[config.mk]
export PLATFORM = ihp-sg13g2
export DESIGN_NAME = code_select_tracker
export DESIGN_NICKNAME = d
export VERILOG_FILES = /design/src/rtl/code_select_tracker_pkg.sv /design/src/rtl/code_select_tracker_sat_counter.sv /design/src/rtl/code_select_tracker.sv
export SDC_FILE = /design/constraint.sdc
export NUM_CORES = 1
export LEC_CHECK = 0
export ABC_AREA = 1
export BUFFER_PORTS_ARGS = -buffer_cell sg13g2_buf_2
export CORE_UTILIZATION = 40
export DETAILED_ROUTE_END_ITERATION = 10
export GPL_ROUTABILITY_DRIVEN = 0
export PLACE_DENSITY = 0.66
export REMOVE_ABC_BUFFERS = 1
export SYNTH_ARGS = -nofsm -noshare
export SYNTH_HDL_FRONTEND = slang
export SYNTH_HIERARCHICAL = 1
export SYNTH_SLANG_ARGS = --single-unit
[constraint.sdc]
create_clock -name clk_i -period 3.33 [get_ports clk_i]
set_input_delay 0.1665 -clock clk_i [delete_from_list [all_inputs] [get_ports clk_i]]
set_output_delay 0.1665 -clock clk_i [all_outputs]
set_load 0.03 [all_outputs]
[src/rtl/code_select_tracker_pkg.sv]
// Shared types and helpers for the code selection tracker.
package code_select_pkg;

  typedef enum logic [1:0] {
    IDLE     = 2'd0,
    COLLECT  = 2'd1,
    COMPLETE = 2'd2
  } state_t;

  localparam logic MODE_STICKY = 1'b0;
  localparam logic MODE_TOGGLE = 1'b1;

  function automatic logic in_range(input int unsigned code, input int unsigned num_codes);
    return (code >= 1) && (code <= num_codes);
  endfunction

endpackage

[src/rtl/code_select_tracker_sat_counter.sv]
// Per-code hit counter that saturates at all ones instead of wrapping.
module sat_counter #(
  parameter int unsigned CNT_W = 8
) (
  input  logic             clk_i,
  input  logic             rst_i,
  input  logic             inc_i,
  input  logic             clr_i,
  output logic [CNT_W-1:0] cnt_o
);

  logic [CNT_W-1:0] cnt_q;

  always_ff @(posedge clk_i or posedge rst_i) begin
    if (rst_i) begin
      cnt_q <= '0;
    end else if (clr_i) begin
      cnt_q <= '0;
    end else if (inc_i && (cnt_q != '1)) begin
      cnt_q <= cnt_q + 1'b1;
    end
  end

  assign cnt_o = cnt_q;

endmodule

[src/rtl/code_select_tracker.sv]
// Tracks a stream of code numbers: per-code status bitmap, seen mask,
// saturating hit counters, range errors and a completion FSM.
module code_select_tracker
  import code_select_pkg::*;
#(
  parameter int unsigned NUM_CODES = 18,
  parameter int unsigned DATA_W    = $clog2(NUM_CODES + 1),
  parameter int unsigned CNT_W     = 8,
  parameter int unsigned IDX_W     = $clog2(NUM_CODES)
) (
  input  logic                 clk_i,
  input  logic                 rst_i,
  input  logic [DATA_W-1:0]    data_i,
  input  logic                 data_val_i,
  input  logic                 mode_i,
  input  logic                 clear_i,
  input  logic [IDX_W-1:0]     rd_idx_i,
  output logic [CNT_W-1:0]     rd_cnt_o,
  output logic [NUM_CODES-1:0] status_o,
  output logic                 range_err_o,
  output logic                 all_seen_o,
  output logic                 done_o,
  output logic [1:0]           state_o
);

  logic                 code_ok;
  logic                 accept;
  logic                 range_bad;
  logic [NUM_CODES-1:0] hit;
  logic [NUM_CODES-1:0] status_q, status_d;
  logic [NUM_CODES-1:0] seen_q, seen_d;
  logic                 all_seen_q;
  logic                 done_q, done_d;
  logic                 range_err_q;
  logic [CNT_W-1:0]     rd_cnt_q, rd_cnt_d;
  logic [CNT_W-1:0]     cnt [NUM_CODES];
  state_t               state_q, state_d;

  // Clear takes priority: a code arriving with clear is neither counted nor flagged.
  always_comb begin
    code_ok   = in_range(32'(data_i), NUM_CODES);
    accept    = data_val_i & ~clear_i & code_ok;
    range_bad = data_val_i & ~clear_i & ~code_ok;
    hit       = '0;
    for (int unsigned i = 0; i < NUM_CODES; i++) begin
      hit[i] = accept && (data_i == DATA_W'(i + 1));
    end
  end

  always_comb begin
    status_d = status_q;
    seen_d   = seen_q;
    if (clear_i) begin
      status_d = '0;
      seen_d   = '0;
    end else begin
      for (int unsigned i = 0; i < NUM_CODES; i++) begin
        if (hit[i]) begin
          status_d[i] = (mode_i == MODE_TOGGLE) ? ~status_q[i] : 1'b1;
          seen_d[i]   = 1'b1;
        end
      end
    end
  end

  for (genvar g = 0; g < NUM_CODES; g++) begin : g_cnt
    sat_counter #(.CNT_W(CNT_W)) u_cnt (
      .clk_i (clk_i),
      .rst_i (rst_i),
      .inc_i (hit[g]),
      .clr_i (clear_i),
      .cnt_o (cnt[g])
    );
  end

  always_comb begin
    rd_cnt_d = '0;
    for (int unsigned i = 0; i < NUM_CODES; i++) begin
      if (rd_idx_i == IDX_W'(i)) rd_cnt_d = cnt[i];
    end
  end

  always_ff @(posedge clk_i or posedge rst_i) begin
    if (rst_i) begin
      state_q <= IDLE;
    end else begin
      state_q <= state_d;
    end
  end

  // Completion is judged on the post-update seen mask, so a single code
  // can carry IDLE straight to COMPLETE when NUM_CODES is 1.
  always_comb begin
    state_d = state_q;
    if (clear_i) begin
      state_d = IDLE;
    end else begin
      unique case (state_q)
        IDLE:     if (accept) state_d = (&seen_d) ? COMPLETE : COLLECT;
        COLLECT:  if (&seen_d) state_d = COMPLETE;
        COMPLETE: state_d = COMPLETE;
        default:  state_d = IDLE;
      endcase
    end
  end

  always_comb begin
    done_d  = (state_d == COMPLETE) && (state_q != COMPLETE);
    state_o = state_q;
    done_o  = done_q;
  end

  always_ff @(posedge clk_i or posedge rst_i) begin
    if (rst_i) begin
      status_q    <= '0;
      seen_q      <= '0;
      all_seen_q  <= 1'b0;
      done_q      <= 1'b0;
      range_err_q <= 1'b0;
      rd_cnt_q    <= '0;
    end else begin
      status_q    <= status_d;
      seen_q      <= seen_d;
      all_seen_q  <= &seen_d;
      done_q      <= done_d;
      range_err_q <= range_bad;
      rd_cnt_q    <= rd_cnt_d;
    end
  end

  assign status_o    = status_q;
  assign all_seen_o  = all_seen_q;
  assign range_err_o = range_err_q;
  assign rd_cnt_o    = rd_cnt_q;

endmodule

==> run_results.csv, run 1 <==
group,metric,value,unit
drt,vias,10600,
global_routing,track_usage,8.50,%
sta,rsz0062_at_grt,"no",
logic_synthesis,yosysSeqAreaShare,46.2,%
logic_synthesis,yosys.area.top_type,"dfrbpq_1",
global_routing,busiest_layer,"Metal2",
logic_synthesis,yosysUniqueCellTypes,31,
logic_synthesis,ys_ff_latch,193,
global_routing,grt_start_max_net_pins,17,
sta,relSlewSlack,82.3,%
clock_tree,cts-root-buf,"buf_8",
place,placedInstanceArea,21200,um^2
setup_path,cp-end-kind,"flip-flop",
setup_path,crit_path_top_delay_cell,"nand3_1",
sta,drv_fanout,1,
floorplanning,start_util,40.7,%
floorplanning,rows,59,
setup_path,worst_ep_required_time,3.58,ns
setup_path,startpoint_type,"primary input",
floorplanning,die-area,68200,um^2
global_routing,grtUsagemetal3,13.6,%
global_routing,overflow,0,
global_routing,grt_use_metal4,0.228,%
sta,setup_tns,0,ns
sta,worst_pin_slew,0.444,ns
place,place_inst,1576,
drt,ant_nets,0,
finish,mostFrequentLayoutCell,"nand2_1",
drt,wl_metal2,22300,um
floorplanning,io_pins,46,
setup_path,cp.arrival,1.78,ns
floorplanning,fp.dieW,261,um
clock_tree,cts_tree,"built",
setup_path,crit_end,"state_o[1]",
clock_tree,htree_levels,5,
drt,wl_metal4,2110,um
logic_synthesis,synth_area_leaders,"dfrbpq_1, nand2_1, nand3_1, nor2_1, inv_1",
setup_path,reg2reg_slack,1.92,ns
setup_path,cp_max_fo,7,
drt,drt_iter0_drc,706,
sta,final_hold_viol_count,0,
drt,post_drt_via_cell_ratio,6.51,
sta,fin_crit,1.53,ns
setup_path,critPathKind,"primary input to flip-flop",
clock_tree,numCtsBuffers,49,
pwr,power,5.45,mW
setup_path,crit_start,"data_i[3]",
place,dp_hpwl,34600,um
floorplanning,core_area,50300,um^2
pwr,p_leak,1820,nW
global_routing,grt_pass1_vias,10200,
sta,fin_worst_skew,0.0247,ns
clock_tree,clk_path_buf_depth,3,
drt,drc,0,
logic_synthesis,yosysTopAreaCellShare,46.2,%
clock_tree,postCtsSetupBuffers,0,
drt,wl_metal3,19800,um
finish,area_growth_syn_to_layout,10.8,%
pwr,peakVddDrop,4.60,mV
clock_tree,clock_latency,0.39,ns
clock_tree,hold_buffers,0,
clock_tree,cts.clk_slew.worst_paths,0.03,ns
worst_hold_path,hp-class,"primary input to flip-flop",
finish,fin_area,22700,um^2
global_routing,metal2_usage,20.9,%
sta,fin_crit_sh,45.9,%
logic_synthesis,synth_area,20500,um^2
finish,drive_gt1_share,12.2,%
status,violations,"max-fanout violations",
sta,final-setup-viol-count,0,
clock_tree,cts-resized-gates,0,
global_routing,grt_pass1_wl,68500,um
setup_path,regToRegEndpoint,"g_cnt[3].u_cnt/cnt_o[6]",
logic_synthesis,ys_dominant_reg_cell,"dfrbpq_1",
finish,diodes,0,
global_routing,antenna_found_initial,0,
pwr,power_per_cell_area,241,nW/um^2
logic_synthesis,yosys_warnings,21,
status,status,"finished with violations",
setup_path,crit_chain,"buf_2 -> nor2_2 -> nand2_2 -> nand2_2 -> nand3_1 -> nor4_2 -> buf_1 -> nor2_2 -> nor2_2 -> nand2_2 -> nor2_2 -> nand3_1 -> nand2_1",
job,drv_cap,0,
drt,first_pass_iters,5,
finish,nNetsFinal,1642,
drt,routedWlPerCell,27.2,um
logic_synthesis,syn_inst,1485,
clock_tree,clkSinkCount,193,
drt,wirelength,44300,um
logic_synthesis,syn_avg_cell_area,13.8,um^2
place,io_buffers,45,
floorplanning,die_height,261,um
finish,instances_no_fill,1626,
setup_path,crit_path_max_incr_delay,0.34,ns
sta,holdWs,0.0442,ns
floorplanning,n_tap_cell,0,
setup_path,ff2ff_path_depth,7,
sta,slew_viol_final,0,
sta,max_freq,0.654,GHz
setup_path,r2r-start,"g_cnt[3].u_cnt/cnt_o[0]",
setup_path,crit_top_cell,"nor2_2",
finish,mostFrequentLayoutCells,"nand2_1, dfrbpq_1, inv_1, nand3_1, nor2_1",
==> cell usage after synthesis, types with 21 or more instances <==
cell type	number
nor2b_1	78
nand4_1	66
nand2_1	303
a221oi_1	21
nor3_2	22
a21oi_1	69
dfrbpq_1	193
nand2_2	43
nand3_1	146
nand2b_1	44
nor2_1	133
nor3_1	64
inv_1	176
==> stage by stage <==
step	setup slack, ns	util (%)
final	1.80	45.1
after floorplan	1.83	-
after detailed placement	1.43	42.1
after global routing	1.71	45.1
after CTS	1.82	45.1
after global placement	1.51	42.1
==> worst min-delay path by stage <==
stage | start | end | slack (ns) | depth (start not counted)
2_1_floorplan | clear_i | seen_q[14] | 0.22 | 1
3_3_place_gp | seen_q[14] | seen_q[14] | 0.29 | 2
3_5_place_dp | g_cnt[4].u_cnt/cnt_o[7] | g_cnt[4].u_cnt/cnt_o[7] | 0.29 | 2
4_1_cts | data_val_i | range_err_o | 0.01 | 3
5_1_grt | data_val_i | range_err_o | 0.05 | 3
6_report | clear_i | seen_q[2] | 0.04 | 2
==> cell type report <==
cell class	count	area, um^2
clock buffer	49	1500
clock inverter	1	5.44
fill	3089	27600
inverter	195	1100
multi-input combinational	1089	9820
sequential	193	9450
timing repair buffer	99	800
==> worst max-delay path: cells and delay by family <==
kind	cells	cell delay, ns
buffers and inverters	2	0.35
AND/OR/NAND/NOR	11	1.27
==> report_power, final <==
part | total [mW] | internal [mW] | switching [mW]
Sequential | 3.14 | 3.14 | 0.00215
Clock | 2.16 | 1.43 | 0.735
Combinational | 0.146 | 0.0314 | 0.114
==> registers in the layout, summed over array words and instances (netlist names) <==
register / cells
range_err_o: 1
status_o: 18
g_cnt.u_cnt/cnt_o: 144
all_seen_o: 1
done_o: 1
seen_q: 18
rd_cnt_o: 8
state_o: 2
==> logic make-up (layout without fill, tap and decap cells) <==
| logic type | after synthesis | in the layout | synth area share (%) |
|---|---|---|---|
| flops | 193 | 193 | 46.2 |
| xor+xnor | 18 | 18 | 1.28 |
| simple gates | 944 | 944 | 40.3 |
| buf+inv | 203 | 344 | 5.83 |
| compound gates | 127 | 127 | 6.36 |
==> routing by layer <==
metal	vias to the layer above	part of all wire [%]
Metal1	5353	-
Metal2	4895	50
Metal3	332	45
Metal4	0	4.8
Metal5	-	0
No activity file was read; power rests on OpenSTA's default activity.
==> run 2: changes to the inputs <==
- PLACE_DENSITY: 0.66 -> 0.68
- clock period: 3.33 -> 1.2 ns (I/O delays scaled with it)
==> run 2 against run 1 <==
Sequential share of layout area decreased by 4.0 points. The flow still finishes with violations (max-fanout violations). Clock skew decreased by 0.017 ns. Non-clock buffer count increased by 288. Cell area increased by 11%. Combinational power increased to 3.4 times the previous value. Critical path type is now flip-flop to flip-flop. Sequential power increased to 2.8 times the previous value. Sequential cell count unchanged. Register-to-register slack got worse by 1.9 ns. Count of clock-buffer cells in the layout unchanged. Via count increased by 10%. Largest cell class unchanged. Power increased to 2.8 times the previous value.
==> run_results.csv, run 2 (synthesis results as in run 1) <==
group,metric,value,unit
status,violations,"max-fanout violations",
drt,wl_metal4,3110,um
place,io_buffers,45,
setup_path,reg2reg_slack,0.07,ns
sta,final_hold_viol_count,0,
drt,routedWlPerCell,25.0,um
setup_path,worst_ep_required_time,1.46,ns
setup_path,crit_start,"g_cnt[16].u_cnt/cnt_o[1]",
drt,drt_iter0_drc,744,
clock_tree,cts.clk_slew.worst_paths,0.03,ns
drt,drc,0,
global_routing,busiest_layer,"Metal2",
floorplanning,n_tap_cell,0,
sta,fin_worst_skew,0.00778,ns
pwr,p_switching,2.39,mW
drt,ant_nets,0,
pwr,p_leak,1690,nW
floorplanning,die_height,261,um
floorplanning,fp.dieW,261,um
floorplanning,core_area,50300,um^2
finish,area_growth_syn_to_layout,23.0,%
pwr,clock_power_share,39.5,%
place,place_inst,1821,
global_routing,grt_pass1_vias,11200,
pwr,peakVddDrop,11.4,mV
pwr,p_seq_share,57.3,%
drt,wl_metal3,20800,um
setup_path,startpoint_type,"flip-flop",
sta,rsz0062_at_grt,"yes",
worst_hold_path,hp-class,"primary input to flip-flop",
clock_tree,clock_latency,0.38,ns
finish,fin_area,25200,um^2
sta,max_freq,0.881,GHz
global_routing,grt_pass1_wl,73400,um
global_routing,overflow,0,
clock_tree,numCtsBuffers,49,
finish,mostFrequentLayoutCell,"nand2_1",
pwr,p_int,12.8,mW
setup_path,critPathKind,"flip-flop to flip-flop",
worst_hold_path,whs_path_depth,7,
sta,relSlewSlack,88.9,%
clock_tree,cts_tree,"built",
finish,instances_no_fill,1914,
sta,final-setup-viol-count,0,
floorplanning,start_util,40.7,%
sta,fin_crit_sh,94.6,%
finish,diodes,0,
setup_path,cp-end-kind,"flip-flop",
drt,first_pass_iters,4,
global_routing,grtUsagemetal3,14.2,%
clock_tree,htree_levels,5,
floorplanning,io_pins,46,
floorplanning,rows,59,
global_routing,grt_start_max_net_pins,17,
finish,mostFrequentLayoutCells,"nand2_1, buf_1, dfrbpq_1, inv_1, nand3_1",
place,placedInstanceArea,23200,um^2
drt,post_drt_via_cell_ratio,6.10,
worst_hold_path,holdPathEnd,"seen_q[2]",
sta,slew_viol_final,0,
global_routing,grt_use_metal4,0.760,%
global_routing,metal2_usage,22.3,%
worst_hold_path,min-delay-start,"data_i[3]",
floorplanning,die-area,68200,um^2
finish,nNetsFinal,1930,
finish,drive_gt1_share,14.5,%
finish,largest_reg_flops,144,
sta,drv_fanout,1,
setup_path,cp.arrival,1.39,ns
drt,wl_metal2,24000,um
clock_tree,clkSinkCount,193,
place,dp_hpwl,37700,um
sta,fin_crit,1.13,ns
drt,vias,11700,
pwr,switching_share,15.7,%
setup_path,cp_max_fo,7,
clock_tree,cts-root-buf,"buf_8",
pwr,power_per_cell_area,605,nW/um^2
global_routing,track_usage,9.08,%
pwr,power,15.2,mW
status,status,"finished with violations",
setup_path,regToRegEndpoint,"g_cnt[16].u_cnt/cnt_o[2]",
sta,worst_pin_slew,0.279,ns
setup_path,ff2ff_path_depth,7,
job,drv_cap,0,
pwr,comb_power_share,3.2,%
drt,wirelength,47900,um
finish,fin_util,50.0,%
global_routing,antenna_found_initial,0,
setup_path,r2r-start,"g_cnt[16].u_cnt/cnt_o[1]",
clock_tree,clk_path_buf_depth,3,
## run 2: cell types whose count changed in the layout (fill, tap and decap cells not counted), moves of 7 or more
| cell | before | now |
|---|---|---|
| buf_4 | 0 | 10 |
| dfrbpq_1 | 193 | 179 |
| nand2_2 | 43 | 50 |
| dfrbpq_2 | 0 | 14 |
| buf_1 | 54 | 281 |
| nand2_1 | 303 | 296 |
| buf_2 | 45 | 82 |
| buf_8 | 33 | 44 |
## run 2: worst max path at each step
| stage | slack (ns) | cells after the start | end |
|---|---|---|---|
| after floorplan | -0.19 | 11 | state_o[1] |
| after global placement | -0.22 | 12 | rd_cnt_o[6] |
| after detailed placement | -0.22 | 12 | rd_cnt_o[6] |
| after CTS | 0.02 | 7 | g_cnt[12].u_cnt/cnt_o[2] |
| after global routing | -0.04 | 8 | g_cnt[5].u_cnt/cnt_o[1] |
| final | 0.07 | 7 | g_cnt[16].u_cnt/cnt_o[2] |
## run 2: worst max-delay path, stage by stage, from the launching register on
cell and delay, ns:
dfrbpq_2 0.20, nand3_1 0.14, nor3_2 0.13, nand4_1 0.20
nand2_2 0.13, nand2_2 0.12, nand2_2 0.05, nand2_2 0.04
## run 2: routing by layer
metal   share of wire, %  up-vias
Metal1                 -     5938
Metal3                43      396
Metal4               6.5        4
Metal5            0.0084        -
Metal2                50     5341
## run 2: repair_timing
| action | 4_1_cts | 5_1_grt |
|---|---|---|
| pin swaps | 0 | 23 |
| endpoints found under the hold margin | 4 | 0 |
| setup buffers | 1 | 39 |
| hold buffers | 3 | 0 |
| gates resized for setup | 0 | 24 |
| setup endpoints to repair | 1 | 80 |
## run 2: stage by stage
step	hold WS, ns	setup slack (ns)	setup TNS, ns
6_report	0.115	0.0653	0
5_1_grt	0.104	-0.0355	-0.132
4_1_cts	0.0813	0.0235	0
3_5_place_dp	0.291	-0.220	-10.26
3_3_place_gp	0.288	-0.222	-7.12
2_1_floorplan	0.113	-0.189	-5.03
## run 2: final cells by class
class / instances / area, um^2
fill: 2997 / 25100
multi-input combinational: 1089 / 9840
sequential: 193 / 9480
timing repair buffer: 387 / 3240
clock buffer: 49 / 1500
inverter: 195 / 1100
clock inverter: 1 / 5.44
## run 2: power by group through the flow
stage,clock network (mW),logic [mW],registers [mW]
2_1_floorplan,0,0.209,8.81
3_3_place_gp,0,0.475,8.80
3_5_place_dp,0,0.481,8.80
4_1_cts,6.04,0.490,8.72
5_1_grt,6.31,0.543,8.72
6_report,6.01,0.493,8.72
==> run 3: changes to the inputs <==
- PLACE_DENSITY: 0.68 -> 0.66
- clock period: 1.2 -> 1.3 ns (I/O delays scaled with it)
==> run 3 against run 2 <==
The flow still finishes with violations (max-fanout violations). Sequential cell count unchanged. Worst setup slack gained 0.034 ns. Critical path depth is the same. Die area is the same. Cell area decreased by 3.6%. Largest cell class unchanged. Highest routed layer unchanged.
==> run_results.csv, run 3 (synthesis results as in run 1) <==
group,metric,value,unit
status,status,"finished with violations",
status,violations,"max-fanout violations",
pwr,peakVddDrop,17.5,mV
setup_path,critPathBufInv,1,
floorplanning,start_util,40.7,%
sta,slew_viol_final,0,
drt,wirelength,47300,um
floorplanning,fp.dieW,261,um
setup_path,crit_chain,"nand3_1 -> nor3_2 -> nand4_1 -> buf_1 -> nand2b_1 -> nand2b_1 -> nor2b_1",
sta,fin_crit,1.20,ns
setup_path,crit_path_max_incr_delay,0.23,ns
global_routing,grtUsagemetal3,14.6,%
sta,final_hold_viol_count,0,
drt,first_pass_iters,5,
job,drv_cap,0,
global_routing,grt_pass1_vias,10900,
floorplanning,n_tap_cell,0,
place,io_buffers,45,
finish,drive_gt1_share,13.7,%
sta,fin_crit_sh,92.4,%
sta,fin_worst_skew,0.0218,ns
setup_path,critPathKind,"flip-flop to flip-flop",
pwr,p_leak,1740,nW
drt,drt_iter0_drc,740,
floorplanning,core_area,50300,um^2
drt,routedWlPerCell,26.3,um
finish,diodes,0,
clock_tree,cts-root-buf,"buf_8",
sta,setup_tns,0,ns
setup_path,cp_max_fo,4,
sta,worst_pin_slew,0.353,ns
global_routing,metal2_usage,21.8,%
drt,ant_nets,0,
setup_path,crit_path_top_delay_cell,"dfrbpq_1",
setup_path,cp.arrival,1.46,ns
clock_tree,clk_path_buf_depth,3,
global_routing,grt_pass1_wl,72600,um
global_routing,overflow,0,
finish,area_growth_syn_to_layout,18.5,%
sta,holdWs,0.0127,ns
setup_path,worst_ep_required_time,1.56,ns
clock_tree,clkSinkCount,193,
finish,seqCellArea,9450,um^2
pwr,power_per_cell_area,578,nW/um^2
global_routing,grt_start_max_net_pins,17,
clock_tree,clock_latency,0.39,ns
clock_tree,cts.clk_slew.worst_paths,0.03,ns
setup_path,cp-end-kind,"flip-flop",
worst_hold_path,hp-class,"primary input to flip-flop",
sta,max_freq,0.833,GHz
finish,mostFrequentLayoutCells,"nand2_1, dfrbpq_1, buf_1, inv_1, nand3_1",
floorplanning,die-area,68200,um^2
drt,drc,0,
finish,fin_area,24200,um^2
drt,vias,11300,
floorplanning,die_height,261,um
setup_path,crit_top_cell,"nand2b_1",
finish,fillCellCount,3017,
drt,post_drt_via_cell_ratio,6.26,
floorplanning,io_pins,46,
clock_tree,htree_levels,5,
finish,mostFrequentLayoutCell,"nand2_1",
global_routing,track_usage,9.02,%
sta,final-setup-viol-count,0,
clock_tree,cts_tree,"built",
finish,multiInputGateArea,9820,um^2
pwr,power,14.0,mW
place,placedInstanceArea,22400,um^2
setup_path,crit_family,"simple AND/OR/NAND/NOR gates",
sta,relSlewSlack,85.9,%
finish,nNetsFinal,1818,
clock_tree,numCtsBuffers,49,
setup_path,startpoint_type,"flip-flop",
floorplanning,rows,59,
global_routing,busiest_layer,"Metal2",
place,dp_hpwl,36900,um
global_routing,grt_use_metal4,0.424,%
sta,drv_fanout,1,
global_routing,antenna_found_initial,0,
finish,largest_reg_flops,144,
==> run 3: worst paths after layout <==
| path | start | endpoint | slack [ns] | cells past startpoint |
|---|---|---|---|---|
| worst max register to register | g_cnt[1].u_cnt/cnt_o[1] | g_cnt[1].u_cnt/cnt_o[1] | 0.1 | 7 |
| worst min register to register | g_cnt[13].u_cnt/cnt_o[7] | g_cnt[13].u_cnt/cnt_o[7] | 0.30 | 2 |
| worst max-delay path | g_cnt[1].u_cnt/cnt_o[1] | g_cnt[1].u_cnt/cnt_o[1] | 0.1 | 7 |
| max in group asynchronous | rst_i | seen_q[11] | 0.77 | 4 |
| min in group asynchronous | rst_i | rd_cnt_o[6] | 0.15 | 2 |
| worst min-delay path | mode_i | status_o[9] | 0.01 | 4 |
==> run 3: layout make-up <==
class / instances / area share (%)
clock buffers: 49 / 6.20
repair buffers: 275 / 9.72
multi-input cells: 1089 / 40.5
inverters: 195 / 4.57
clock inverters: 1 / 0.0225
flip-flops and latches: 193 / 39.0
==> run 3: repair_timing <==
item	CTS	global route
endpoints found under the setup margin	0	83
hold buffers	3	0
endpoints found under the hold margin	3	0
gates resized for setup	0	11
setup buffers	0	26
==> run 3: layer usage <==
| metal | wire, um | share of wire [%] | vias up |
|---|---|---|---|
| Metal5 | 10 | 0.021 | - |
| Metal4 | 2490 | 5.3 | 4 |
| Metal3 | 21100 | 45 | 372 |
| Metal2 | 23800 | 50 | 5189 |
| Metal1 | - | - | 5724 |
==> run 3: per-stage QoR <==
step / utilization (%) / setup slack [ns] / cells
after global placement: 44.6 / -0.0290 / 1724
after floorplan: - / -0.0945 / 1477
after detailed placement: 44.6 / -0.0520 / 1724
after CTS: 47.7 / 0.00418 / 1777
final: 48.2 / 0.0992 / 1802
after global routing: 48.2 / -0.0580 / 1802
==> run 3: worst register-to-register path, delay by kind of cell, from the launching register on <==
kind	cells	stage delay [ns]
AND/OR/NAND/NOR	6	0.72
flip-flops	1	0.23
buffers and inverters	1	0.13
==> run 3: report_power, final <==
part | switching, mW | total (mW) | internal, mW
clock network | 1.87 | 5.52 | 3.66
registers | 0.00477 | 8.05 | 8.05
logic | 0.310 | 0.434 | 0.124
total | 2.18 | 14.0 | 11.8
